File: src/rtl/uart_pkg.sv
// uart_pkg: shared types, widths and parity helper for the UART transmit sequencer
package uart_pkg;
  localparam int DATA_W = 8;
  localparam int FRAME_SHIFTS = 10;
  typedef enum logic [2:0] {IDLE, LOAD, SHIFT, GAP, BREAK} state_t;
  function automatic logic parity_calc(input logic [DATA_W-1:0] d, input logic odd);
    return odd ? ~^d : ^d;
  endfunction
endpackage

File: src/rtl/uart_tx_fifo.sv
// uart_tx_fifo: synchronous FIFO holding bytes waiting to be framed
module uart_tx_fifo import uart_pkg::*; #(
  parameter int DEPTH = 4
) (
  input  logic                     reg_clk,
  input  logic                     reg_rst_n,
  input  logic                     push,
  input  logic                     pop,
  input  logic [DATA_W-1:0]        din,
  output logic [DATA_W-1:0]        dout,
  output logic                     full,
  output logic                     empty,
  output logic [$clog2(DEPTH):0]   count
);
  localparam int AW = $clog2(DEPTH);
  logic [DATA_W-1:0] mem [DEPTH];
  logic [AW-1:0] wr_ptr, rd_ptr;
  assign dout = mem[rd_ptr];
  assign full = count == (AW+1)'(DEPTH);
  assign empty = count == '0;
  // storage array, no reset needed since count gates every read
  always_ff @(posedge reg_clk)
    if (push) mem[wr_ptr] <= din;
  // pointers wrap naturally because DEPTH is a power of two
  always_ff @(posedge reg_clk)
    if (!reg_rst_n) begin
      wr_ptr <= '0;
      rd_ptr <= '0;
      count <= '0;
    end else begin
      if (push) wr_ptr <= wr_ptr + 1'b1;
      if (pop) rd_ptr <= rd_ptr + 1'b1;
      count <= count + (AW+1)'(push) - (AW+1)'(pop);
    end
endmodule

File: src/rtl/uart_tx_ctrl.sv
// uart_tx_ctrl: frame sequencer driving the UART shift register; UART_TX_BREAK_EN adds break_req/BREAK
module uart_tx_ctrl import uart_pkg::*; #(
  parameter int DEPTH = 4,
  parameter int IDLE_GAP = 0
) (
  input  logic                     reg_clk,
  input  logic                     reg_rst_n,
`ifdef UART_TX_BREAK_EN
  input  logic                     break_req,
`endif
  input  logic [DATA_W-1:0]        tx_data,
  input  logic                     tx_valid,
  output logic                     tx_ready,
  input  logic                     parity_odd,
  output logic                     load,
  output logic                     shift,
  output logic                     parity_bit,
  output logic [DATA_W-1:0]        p_data_out,
  output logic                     tx_busy,
  output logic                     tx_done,
  output logic [$clog2(DEPTH):0]   fifo_count
);
  localparam int GAP_LEN = IDLE_GAP > 0 ? IDLE_GAP : 1;
  localparam int CW = $clog2((FRAME_SHIFTS > GAP_LEN ? FRAME_SHIFTS : GAP_LEN) + 1);
  state_t state, state_n;
  logic [CW-1:0] cnt, cnt_n;
  logic [DATA_W-1:0] head, pdata_n;
  logic full, empty, push, pop;
  logic load_n, shift_n, done_n, busy_n, par_n;
  assign tx_ready = !full;
  assign push = tx_valid && !full;
  assign pop = state == LOAD;
  uart_tx_fifo #(.DEPTH(DEPTH)) u_fifo (
    .reg_clk(reg_clk),
    .reg_rst_n(reg_rst_n),
    .push(push),
    .pop(pop),
    .din(tx_data),
    .dout(head),
    .full(full),
    .empty(empty),
    .count(fifo_count)
  );
  // next state and next values of the registered shift-register controls
  always_comb begin
    state_n = state;
    cnt_n = cnt;
    load_n = 1'b0;
    shift_n = 1'b0;
    done_n = 1'b0;
    busy_n = state != IDLE;
    pdata_n = p_data_out;
    par_n = parity_bit;
    case (state)
      IDLE: begin
`ifdef UART_TX_BREAK_EN
        state_n = break_req ? BREAK : empty ? IDLE : LOAD;
`else
        state_n = empty ? IDLE : LOAD;
`endif
      end
      LOAD: begin
        load_n = 1'b1;
        pdata_n = head;
        par_n = parity_calc(head, parity_odd);
        cnt_n = '0;
        state_n = SHIFT;
      end
      SHIFT: begin
        shift_n = 1'b1;
        done_n = cnt == CW'(FRAME_SHIFTS - 1);
        cnt_n = done_n ? '0 : cnt + 1'b1;
        if (done_n) state_n = IDLE_GAP > 0 ? GAP : empty ? IDLE : LOAD;
      end
      GAP: begin
        cnt_n = cnt == CW'(GAP_LEN - 1) ? '0 : cnt + 1'b1;
        if (cnt == CW'(GAP_LEN - 1)) state_n = empty ? IDLE : LOAD;
      end
`ifdef UART_TX_BREAK_EN
      BREAK: begin
        load_n = 1'b1;
        pdata_n = '0;
        cnt_n = '0;
        state_n = break_req ? BREAK : GAP;
      end
`endif
      default: state_n = IDLE;
    endcase
  end
  // state, counter and registered outputs
  always_ff @(posedge reg_clk)
    if (!reg_rst_n) begin
      state <= IDLE;
      cnt <= '0;
      load <= 1'b0;
      shift <= 1'b0;
      parity_bit <= 1'b0;
      p_data_out <= '0;
      tx_busy <= 1'b0;
      tx_done <= 1'b0;
    end else begin
      state <= state_n;
      cnt <= cnt_n;
      load <= load_n;
      shift <= shift_n;
      parity_bit <= par_n;
      p_data_out <= pdata_n;
      tx_busy <= busy_n;
      tx_done <= done_n;
    end
endmodule

File: config.mk
export PLATFORM = ihp-sg13g2
export DESIGN_NAME = uart_tx_ctrl
export DESIGN_NICKNAME = d
export VERILOG_FILES = /design/src/rtl/uart_pkg.sv /design/src/rtl/uart_tx_fifo.sv /design/src/rtl/uart_tx_ctrl.sv
export SDC_FILE = /design/constraint.sdc
export NUM_CORES = 1
export LEC_CHECK = 0
export BUFFER_PORTS_ARGS = -buffer_cell sg13g2_buf_2
export CAP_MARGIN = 15
export CORE_ASPECT_RATIO = 1.1
export CORE_MARGIN = 20
export CORE_UTILIZATION = 45
export DETAILED_ROUTE_END_ITERATION = 10
export GPL_ROUTABILITY_DRIVEN = 0
export PLACE_DENSITY = 0.65
export SLEW_MARGIN = 15
export SYNTH_ARGS = -nofsm -noshare
export SYNTH_HDL_FRONTEND = slang
export SYNTH_SLANG_ARGS = --single-unit
File: constraint.sdc
create_clock -name reg_clk -period 1.09 [get_ports reg_clk]
set_input_delay 0.109 -clock reg_clk [delete_from_list [all_inputs] [get_ports reg_clk]]
set_output_delay 0.109 -clock reg_clk [all_outputs]
set_load 0.1 [all_outputs]
== After elaboration in Yosys (flattened, before gate mapping) ==
Memory sizes are Yosys's and may differ from the RTL's. A register that Yosys moved wholly into a read port is not among the register bits.
Index checks and enable logic that the tools add are counted.

* Bits in registers: 27
* Memory bits (writable): 32
* Bits of input ports: 12
* Output and inout port bits: 17
* Word-level logic and storage cells: 49
* Memories: 1

{| class="wikitable"
|+ Memory list
! name !! words !! bits a word !! rd ports !! clocked after memory_dff !! write ports !! line !! text
|-
| u_fifo.mem || 4 || 8 || 1 || 1 || 1 || uart_tx_fifo.sv:16 || <nowiki>logic [DATA_W-1:0] mem [DEPTH];</nowiki>
|}

* $add $sub $neg: 5
* Equal/unequal tests: 7
* Muxes and demuxes: 14
* Reductions and logical operators: 11

{| class="wikitable"
|+ Operator list
! kind !! number
|-
| $pmux 3 s4 || 1
|-
| $pmux 4 s3 || 1
|-
| $mux 4 || 2
|-
| $reduce_xnor 8->1 || 1
|-
| $reduce_xor 8->1 || 1
|-
| $eq 3x2->1 const B || 2
|-
| $logic_not 3->1 || 2
|-
| $mux 1 || 6
|-
| $mux 3 || 2
|-
| $reduce_bool 3->1 || 2
|-
| $add 2x1->2 const B || 2
|-
| $add 4x1->4 const B || 1
|-
| $eq 4x4->1 const B || 1
|-
| $logic_not 4->1 || 1
|-
| $mux 2 || 2
|-
| $ne 2x2->1 const B || 2
|-
| $reduce_and 2->1 || 2
|-
| $add 3x1->3 || 1
|-
| $eq 3x1->1 const B || 1
|-
| $eq 3x3->1 const B || 1
|-
| $sub 3x1->3 || 1
|-
| $logic_and 1x1->1 || 1
|-
| $logic_not 1->1 || 1
|}

== Longest topological paths before layout ==
Gate-level depths: netlist of the first run.

* Depth in word-level cells: 5
* Gate-level depth with buffers: 7
* Gate-level depth less buffers: 6

== Modules after synthesis ==
From an unflattened synthesis of the first run, not the netlist that was laid out.

* Cell total of the unflattened synthesis: 216
* Area total of the unflattened synthesis: 5,151.0 um^2

{| class="wikitable"
|+ Modules (own cells, without submodules)
! module !! instances !! cells each !! area an instance (um^2)
|-
| uart_tx_fifo || 1 || 122 || 3,369.3
|-
| uart_tx_ctrl || 1 || 94 || 1,781.7
|}

== Least setup slack after synthesis of the first run ==
No wires, ideal clock.

* Path type: register to register
* Start: reg u_fifo.count[0]
* End: mem u_fifo.mem[0][0]
* Arrival: 1,387 ps
* Slack: -419 ps
* Stages on the path, launching flop included: 7
* Path buffers: 1
* Clock period less this slack: 1,509 ps
* Cells stage by stage: dfrbpq_1 buf_4 nor2_1 a21oi_2 inv_1 nor3_2 mux2_1

* Cells in the longest elaborated chain, start to end: 5

{| class="wikitable"
|+ RTL lines
! item !! line !! text
|-
| from (decl) || uart_tx_fifo.sv:13 || <nowiki>output logic [$clog2(DEPTH):0] count</nowiki>
|-
| from (signal assigned) || uart_tx_fifo.sv:33 || <nowiki>count <= count + (AW+1)'(push) - (AW+1)'(pop);</nowiki>
|-
| $eq 3x3->1 || uart_tx_fifo.sv:19 || <nowiki>assign full = count == (AW+1)'(DEPTH);</nowiki>
|-
| $logic_not 1->1 || uart_tx_ctrl.sv:31 || <nowiki>assign push = tx_valid && !full;</nowiki>
|-
| $logic_and 1x1->1 || uart_tx_ctrl.sv:31 ||
|-
| $mux 1 || uart_tx_fifo.sv:23 || <nowiki>if (push) mem[wr_ptr] <= din;</nowiki>
|-
| $mux 1 (not written as such) || uart_tx_fifo.sv:23 ||
|-
| to (decl) || uart_tx_fifo.sv:16 ||
|}

Every way passes these cells.

==> results.cfg, run 1 <==
[power_and_ir_drop]
power_switching_share_pct = 25.5
power.switching_uw = 2210
leakagePower_uw = 0.300
seq_power_share_pct = 50.0
ir_drop_uv = 9220
p_total_uw = 8660
powerDensity_nw_per_um2 = 1310
internal-power_uw = 6450
clockPowerShare_pct = 21.7
pwr-share-comb_pct = 28.3

[floorplanning]
num_io_pins = 29
core_sq_um = 10700
design.die.area_sq_um = 21500
row_count = 28
die_h_microns = 152
num_tap_cells = 0
start_util_pct = 47.7
dieWidth_microns = 142

[logic_synthesis]
yosysTopAreaCell = dfrbpq_1
synth.distinct_cells = 31
syn_area_per_cell_sq_um = 23.2
syn_area_sq_um = 5120
synthCells = 221
synth_seq_area_share_pct = 57.4
yosysTopAreaCellShare_pct = 57.4
yosysWarnings = 1
ys_ff_latch = 60
synth_area_leaders = dfrbpq_1 (57%), mux2_1 (14%), mux4_1 (6.0%), xnor2_1 (3.4%), and2_1 (3.2%)
yosys_most_used_dff = dfrbpq_1

[placed_design]
portBuffers = 28
dp.cells = 324
dpl.hpwl_microns = 5830

[worst_hold_path]
hold_class = input port to register
holdPathStages = 5
whs_endpoint = u_fifo.count[2]$_SDFF_PN0_
hold_start = tx_valid

[detailed_routing]
wl_per_cell_microns = 22.0
vias = 1854
drc_errors = 0
via_per_inst = 5.07
wl_microns = 8050
metal3WireLength_microns = 3260
drtAntennaViolNets = 0
routed-wl-metal4_microns = 29
drtIter0Drc = 50
first_pass_iters = 4
wl_metal2_microns = 4760

[clock_tree]
clkSinkCount = 60
cts_root_buf = buf_4
cts.clk_slew.worst_paths_ns = 0.03
worstSkewPairLatency_ns = 0.33
clock_path_buffers = 2
cts_tree = done
htreeDepth = 4
cts_buffers = 17

[layout]
nFillCells = 544
postLayoutCoreUtil_pct = 61.6
nets = 365
multiInputGateArea_sq_um = 2000
layout-drive-gt1-share_pct = 17.8
ff_latch_area_sq_um = 2950
antenna_cells = 0
syn_to_final_growth_pct = 29.0
stdcell_count = 366

[sta]
slew-limit-headroom_pct = 91.0
rsz0062_at_grt = true
finalHoldViolCount = 0
finalWorstSetupSlack_ns = -0.100
finalSetupViolations = 1
hold_slack_ns = 0.107
drv_fanout = 1
fin_skew_ns = 0.00379
fin_crit_ns = 1.19
finalCritPeriodShare_pct = 109
tns_ns = -0.100
max_slew.worst_pin.slew_ns = 0.226
drv_slew = 0
fmax_ghz = 0.840

[grt]
grt_pass1_vias = 2021
track_usage_pct = 5.54
grt_pass1_wl_microns = 13000
antenna_found_initial = 0
grt_max_degree = 17
globalRouteOverflowTotal = 0

[setup_path]
critPathLaunchType = register
crit_required_ns = 1.29
cp_num_buf_inv = 0
critPathKind = register to register
critPathMaxFanout = 7
cp_slowest_cell = mux4_1
cp_top_family = XOR/XNOR gates
r2r_cells = 6
r2r-end = parity_bit$_SDFFE_PN0P_
r2r_slack_ns = -0.10
crit_top_cell = xnor2_1
cpPeakStageDelay_ns = 0.28
critPathArrivalTime_ns = 1.39
path_cells = mux4_1 -> xnor2_1 -> xnor2_1 -> xnor2_1 -> nor2_1 -> nand3b_1
end_kind = register

[flow_run]
drv_cap = 0

[outcome]
outcome = complete, but fails checks
violations = max-fanout violations, negative setup slack
## layout by cell type (no fill, tap or decap), types with 9 or more instances in the layout
cell / n
tiehi: 60
dfrbpq_1: 56
mux2_1: 39
buf_2: 31
buf_1: 30
buf_8: 19
and2_1: 18
xnor2_1: 12
o21ai_1: 10
inv_1: 10
dlygate4sd3_1: 9
## worst min-delay path: stages
cell and delay, ns:
buf_2 0.07, nand4_1 0.05, o21ai_1 0.05, a21oi_1 0.08, nor2b_1 0.03
## final cells by class
| cell class | count | share of cell area [%] |
|---|---|---|
| clock buffer | 28 | 7.15 |
| tie | 60 | 6.60 |
| sequential | 60 | 44.7 |
| clock inverter | 4 | 0.330 |
| multi-input combinational | 142 | 30.2 |
| timing repair buffer | 66 | 10.5 |
| inverter | 6 | 0.495 |
## kinds of logic (layout without fill, tap and decap cells)
| group | count (synthesis) | after routing | synth area share (%) |
|---|---|---|---|
| simple gates | 60 | 60 | 10.9 |
| xor+xnor | 14 | 14 | 3.97 |
| flops | 60 | 60 | 57.4 |
| compound gates | 20 | 20 | 3.83 |
| buf+inv | 18 | 104 | 3.55 |
| mux | 48 | 48 | 20.2 |
| other cells | 1 | 60 | 0.142 |
## Yosys cell counts (2+ instances only)
master / count
dfrbpq_1: 60
mux2_1: 39
and2_1: 18
xnor2_1: 12
o21ai_1: 10
mux4_1: 8
nand2_1: 8
a21oi_1: 7
buf_1: 7
inv_1: 6
nand3_1: 6
nor2_1: 5
nor2b_1: 5
buf_4: 3
nand3b_1: 3
nand4_1: 3
nor3_1: 3
and3_1: 2
nand2b_1: 2
nor4_1: 2
xor2_1: 2
## flip-flops by register name (all words and copies together) (netlist names), named ones only
| register | flops |
|---|---|
| shift | 1 |
| u_fifo.rd_ptr | 2 |
| p_data_out | 8 |
| u_fifo.mem | 32 |
| load | 1 |
| cnt | 4 |
| state | 2 |
| u_fifo.wr_ptr | 2 |
| u_fifo.count | 3 |
| parity_bit | 1 |
| tx_done | 1 |
| tx_busy | 1 |
## worst max path at each step
stage                     cells after the start  slack, ns                    endpoint
final                                         6      -0.10     parity_bit$_SDFFE_PN0P_
after CTS                                     6       -0.1     parity_bit$_SDFFE_PN0P_
after global routing                          6      -0.18     parity_bit$_SDFFE_PN0P_
after floorplan                               6      -0.18  u_fifo.mem[0][0]$_DFFE_PP_
after global placement                        7      -0.08     parity_bit$_SDFFE_PN0P_
after detailed placement                      7      -0.14     parity_bit$_SDFFE_PN0P_
## metal layers
metal   GRT usage (%)  vias up  share of wire [%]
Metal4              0        0               0.36
Metal2           14.5      801                 59
Metal1              -     1049                  -
Metal5              0        -                  0
Metal3           8.31        4                 41
## power by group through the flow
stage | Sequential [uW] | Clock, uW | Combinational [uW]
floorplan | 4700 | 0 | 1530
global placement | 4360 | 0 | 2350
detailed placement | 4370 | 0 | 2380
CTS | 4340 | 1920 | 2430
global route | 4400 | 2030 | 2630
finish | 4330 | 1880 | 2450
## stage by stage
stage | instance area [sq um] | setup WS (ns)
final | 6600 | -0.100
after global routing | 6600 | -0.178
after CTS | 6570 | -0.0993
after detailed placement | 5910 | -0.136
after global placement | 5910 | -0.0770
after floorplan | 5580 | -0.182
## repair_timing
action                                 in CTS  in global routing
setup buffers                               0                  1
endpoints found under the hold margin      33                  0
hold buffers                                9                  0
setup endpoints to repair                   1                  5
pin swaps                                   3                  0
resized for setup                           2                  5
No activity file was read; power rests on OpenSTA's default activity.
==> run 2, diff against run 1 <==
--- a/config.mk
+++ b/config.mk
@@ -5,7 +5,7 @@
 export SDC_FILE = /design/constraint.sdc
 export NUM_CORES = 1
 export LEC_CHECK = 0
-export BUFFER_PORTS_ARGS = -buffer_cell sg13g2_buf_2
+export BUFFER_PORTS_ARGS = -buffer_cell sg13g2_buf_4
 export CAP_MARGIN = 15
 export CORE_ASPECT_RATIO = 1.1
 export CORE_MARGIN = 20
==> run 2 against run 1 <==
  * The flow still finishes with violations (max-fanout violations, negative setup slack)
  * Cell count increased by 0.55%
  * Global-route usage decreased by 0.16 points
  * Largest cell class unchanged
  * Setup slack improved by 0.011 ns
  * Design area increased by 2.1%
  * Largest power group unchanged
  * Critical path depth unchanged
  * Critical endpoint unchanged
  * Sequential cell count stayed put
==> results.cfg, run 2 (same netlist as run 1, synthesis figures left out) <==
[detailed_routing]
vias = 1875
drtAntennaViolNets = 0
via_per_inst = 5.10
wl_microns = 7790
drc_errors = 0
drtIter0Drc = 83
first_pass_iters = 4
wl_per_cell_microns = 21.2

[sta]
max_slew.worst_pin.slew_ns = 0.226
finalWorstSetupSlack_ns = -0.0896
finalCritPeriodShare_pct = 108
rsz0062_at_grt = true
fin_crit_ns = 1.18
finalSetupViolations = 1
fmax_ghz = 0.848
fin_skew_ns = 0.00472
slew-limit-headroom_pct = 91.0
drv_fanout = 1
drv_slew = 0
finalHoldViolCount = 0

[floorplanning]
num_tap_cells = 0
core_sq_um = 10700
row_count = 28
die_h_microns = 152
design.die.area_sq_um = 21500
num_io_pins = 29
start_util_pct = 47.7
dieWidth_microns = 142

[layout]
largest_registers = u_fifo.mem: 32 flops, p_data_out: 8 flops, cnt: 4 flops
layout_common_cells = tiehi (60), dfrbpq_1 (56), mux2_1 (39), buf_1 (35), buf_4 (29)
regMostFlops = u_fifo.mem
nets = 367
nFillCells = 527
antenna_cells = 0
layout_commonest_cell = tiehi
largest_reg_flops = 32
syn_to_final_growth_pct = 31.6
fin_area_sq_um = 6740
layout-drive-gt1-share_pct = 16.6

[setup_path]
end_kind = register
r2r-end = parity_bit$_SDFFE_PN0P_
r2r_cells = 6
critPathMaxFanout = 7
r2r_slack_ns = -0.09
crit_path_end = parity_bit$_SDFFE_PN0P_
crit_required_ns = 1.30
critPathLaunchType = register
critPathArrivalTime_ns = 1.39
critPathKind = register to register

[clock_tree]
htreeDepth = 4
cts_buffers = 17
clkSinkCount = 60
cts_root_buf = buf_4
cts.clk_slew.worst_paths_ns = 0.03
clock_path_buffers = 2
cts_tree = done
worstSkewPairLatency_ns = 0.33

[grt]
grt_max_degree = 17
use_metal2_pct = 13.3
globalRouteOverflowTotal = 0
metal4_usage_pct = 0
antenna_found_initial = 0
track_usage_pct = 5.38
grt_util_metal3_pct = 8.65
grt_pass1_wl_microns = 12700
busiest_layer = Metal2
grt_pass1_vias = 2013

[placed_design]
portBuffers = 28
post_dp_cell_area_sq_um = 6060
dpl.hpwl_microns = 5730

[worst_hold_path]
hold_class = input port to register

[power_and_ir_drop]
powerDensity_nw_per_um2 = 1300
ir_drop_uv = 9860
leakagePower_uw = 0.296
p_total_uw = 8740

[flow_run]
drv_cap = 0

[outcome]
violations = max-fanout violations, negative setup slack
outcome = complete, but fails checks
[run 2: cell count changes in the layout (fill, tap and decap cells not counted)]
cell and change:
buf_1 +5, nor2b_2 -1, buf_2 -27, buf_4 +24, nor2b_1 +1
[run 2: worst min path at each step]
stage	startpoint	to	slack, ns	cells past startpoint
2_1_floorplan	tx_data[0]	u_fifo.mem[0][0]$_DFFE_PP_	0.24	1
3_3_place_gp	reg_rst_n	shift$_SDFF_PN0_	0.30	2
3_5_place_dp	reg_rst_n	state[1]$_SDFFE_PN0P_	0.31	2
4_1_cts	tx_valid	u_fifo.count[2]$_SDFF_PN0_	0.07	5
5_1_grt	tx_valid	u_fifo.count[2]$_SDFF_PN0_	0.1	5
6_report	tx_valid	u_fifo.count[2]$_SDFF_PN0_	0.09	5
[run 2: metrics by stage]
step                      worst slack (ns)  TNS (ns)  utilization [%]  hold slack [ns]  std cells
final                              -0.0896   -0.0896             62.8           0.0918        368
after global routing                -0.172    -0.172             62.8           0.0964        368
after CTS                          -0.0945   -0.0945             62.6           0.0720        365
after detailed placement            -0.128    -0.128             56.5            0.310        324
after global placement             -0.0772   -0.0772             56.5            0.301        324
after floorplan                     -0.182     -2.57                -            0.238        280
[run 2: per-layer routing]
layer / routed length [microns] / share of wire (%)
Metal5: 0 / 0
Metal3: 3370 / 43
Metal4: 33 / 0.42
Metal2: 4390 / 56
[run 2: where the power goes]
part / internal, uW / switching [uW]
Clock: 1230 / 674
Sequential: 4010 / 309
Combinational: 1280 / 1250
Total: 6510 / 2230
[run 2: cell type report]
| class | instances | area [sq um] | share of cell area (%) |
|---|---|---|---|
| Clock buffer | 28 | 472 | 7.00 |
| Clock inverter | 4 | 21.8 | 0.323 |
| Inverter | 6 | 32.7 | 0.485 |
| Multi-Input combinational cell | 142 | 1990 | 29.6 |
| Sequential cell | 60 | 2950 | 43.8 |
| Tie cell | 60 | 435 | 6.47 |
| Timing Repair Buffer | 68 | 835 | 12.4 |
[run 2: repair_timing]
item | 4_1_cts | 5_1_grt
pin swaps | 2 | 0
setup buffers | 0 | 3
hold buffers | 9 | 0
gates resized for setup | 2 | 0
endpoints found under the setup margin | 1 | 1
endpoints found under the hold margin | 37 | 0
[run 2: critical path: stages (launching register included)]
cell and delay, ns:
dfrbpq_2 0.27, mux4_1 0.30, xnor2_1 0.11, xnor2_1 0.12
xnor2_1 0.12, nand3b_1 0.10, nand3b_1 0.05
==> run 3, diff against run 2 <==
--- a/config.mk
+++ b/config.mk
@@ -12,7 +12,8 @@
 export CORE_UTILIZATION = 45
 export DETAILED_ROUTE_END_ITERATION = 10
 export GPL_ROUTABILITY_DRIVEN = 0
-export PLACE_DENSITY = 0.65
+export GPL_TIMING_DRIVEN = 0
+export PLACE_DENSITY_LB_ADDON = 0.08
 export SLEW_MARGIN = 15
 export SYNTH_ARGS = -nofsm -noshare
 export SYNTH_HDL_FRONTEND = slang
==> run 3 against run 2 <==
  * The run still ends with max-fanout violations, negative setup slack unresolved
  * Cell count decreased by 1.4%
  * Total power up 0.23%
  * Die area stayed put
  * Core utilization increased by 0.54 points
  * Count of clock-buffer cells in the layout did not move
  * Largest power group unchanged
==> results.cfg, run 3 (same netlist as run 1, synthesis figures left out) <==
[setup_path]
r2r_slack_ns = -0.11
cpPeakStageDelay_ns = 0.24
r2r-end = parity_bit$_SDFFE_PN0P_
end_kind = register
r2r_cells = 7
cp_slowest_cell = mux4_1
critPathLaunchType = register
crit_required_ns = 1.30
critPathArrivalTime_ns = 1.41
crit_top_cell = xnor2_1
crit_path_end = parity_bit$_SDFFE_PN0P_
path_cells = buf_16 -> mux4_1 -> xnor2_1 -> xnor2_1 -> xnor2_1 -> nand3b_1 -> nand3b_1
critPathKind = register to register
cp_num_buf_inv = 1
cp.depth = 7
critPathMaxFanout = 8
cp_top_family = XOR/XNOR gates

[grt]
globalRouteOverflowTotal = 0
grt_pass1_wl_microns = 13000
track_usage_pct = 5.66
antenna_found_initial = 0
grt_pass1_vias = 2012
grt_max_degree = 17

[sta]
finalHoldViolCount = 0
slew-limit-headroom_pct = 91.0
drv_fanout = 1
fin_crit_ns = 1.20
finalSetupViolations = 1
fin_skew_ns = 0.00737
max_slew.worst_pin.slew_ns = 0.225
drv_slew = 0
finalWorstSetupSlack_ns = -0.114
rsz0062_at_grt = true
finalCritPeriodShare_pct = 110
fmax_ghz = 0.831

[clock_tree]
clock_path_buffers = 2
cts.clk_slew.worst_paths_ns = 0.03
clkSinkCount = 60
cts_root_buf = buf_4
htreeDepth = 4
worstSkewPairLatency_ns = 0.33
cts_buffers = 17
cts_tree = done

[detailed_routing]
first_pass_iters = 4
vias = 1870
drtAntennaViolNets = 0
drc_errors = 0
drtIter0Drc = 95
wl_per_cell_microns = 22.5
via_per_inst = 5.15
wl_microns = 8160

[layout]
nets = 362
layout-drive-gt1-share_pct = 19.6
largest_reg_flops = 32
regMostFlops = u_fifo.mem
largest_registers = u_fifo.mem: 32 flops, p_data_out: 8 flops, cnt: 4 flops
syn_to_final_growth_pct = 32.8
stdcell_count = 363
antenna_cells = 0
fin_area_sq_um = 6790
layout_common_cells = tiehi (60), dfrbpq_1 (56), mux2_1 (39), buf_4 (35), buf_1 (24)
layout_commonest_cell = tiehi

[worst_hold_path]
hold_class = input port to register

[floorplanning]
num_tap_cells = 0
num_io_pins = 29
design.die.area_sq_um = 21500
start_util_pct = 47.7
dieWidth_microns = 142
die_h_microns = 152
row_count = 28
core_sq_um = 10700

[placed_design]
dpl.hpwl_microns = 5780
portBuffers = 27
dp.cells = 313
post_dp_cell_area_sq_um = 6020

[outcome]
violations = max-fanout violations, negative setup slack
outcome = complete, but fails checks

[power_and_ir_drop]
leakagePower_uw = 0.295
powerDensity_nw_per_um2 = 1290
ir_drop_uv = 8320

[flow_run]
drv_cap = 0
run 3: cell types whose count changed in the layout (fill, tap and decap cells not counted), sizes merged:
cell  before  now
buf       87   82
run 3: final cells by class:
type / instances / area [sq um]
clock inverters: 4 / 21.8
multi-input cells: 142 / 2000
repair buffers: 52 / 711
tie cells: 60 / 435
plain buffers: 11 / 167
inverters: 6 / 34.5
clock buffers: 28 / 472
flip-flops and latches: 60 / 2950
fillers: 527 / 3930
run 3: worst register-to-register path: cells and delay by family, from the launching register on:
| family | cells | stage delay (ns) |
|---|---|---|
| XOR/XNOR | 3 | 0.39 |
| multiplexers | 1 | 0.24 |
| flip-flops | 1 | 0.20 |
| AND/OR/NAND/NOR | 2 | 0.16 |
| buffers and inverters | 1 | 0.09 |
run 3: worst min-delay path by stage:
| stage | slack [ns] | depth (start not counted) | endpoint | from |
|---|---|---|---|---|
| 2_1_floorplan | 0.24 | 1 | u_fifo.mem[0][0]$_DFFE_PP_ | tx_data[0] |
| 3_3_place_gp | 0.28 | 3 | cnt[0]$_SDFFE_PN0P_ | reg_rst_n |
| 3_5_place_dp | 0.28 | 3 | cnt[0]$_SDFFE_PN0P_ | reg_rst_n |
| 4_1_cts | 0.09 | 5 | u_fifo.count[2]$_SDFF_PN0_ | tx_valid |
| 5_1_grt | 0.10 | 5 | u_fifo.count[2]$_SDFF_PN0_ | tx_valid |
| 6_report | 0.10 | 5 | u_fifo.count[2]$_SDFF_PN0_ | tx_valid |
run 3: timing repair:
action / CTS / global route
endpoints found under the setup margin: 34 / 31
hold buffers: 9 / 0
gates resized for setup: 6 / 3
hold endpoints to repair: 38 / 0
pin swaps: 5 / 3
setup buffers: 7 / 3
run 3: stage by stage:
stage               power (uW)  utilization, %  hold WS (ns)  TNS (ns)  setup WS [ns]
floorplan                 6240               -         0.238     -2.57         -0.182
global placement          6740            55.7         0.280     -2.83         -0.172
detailed placement        6810            56.1         0.279     -5.71         -0.284
CTS                       8840            63.1        0.0872    -0.138         -0.138
global route              9160            63.4         0.100    -0.206         -0.204
finish                    8760            63.4         0.102    -0.114         -0.114
run 3: routing by layer:
metal   vias up  GRT usage [%]  wire, microns
Metal4        0              0            146
Metal1     1047              -              -
Metal2      792           15.7           4830
Metal5        -              0              0
Metal3       31           7.78           3180
run 3: power breakdown:
group          total (uW)  switching [uW]  internal, uW
logic                2610            1290          1320
clock network        1880             652          1230
registers            4270             270          4000
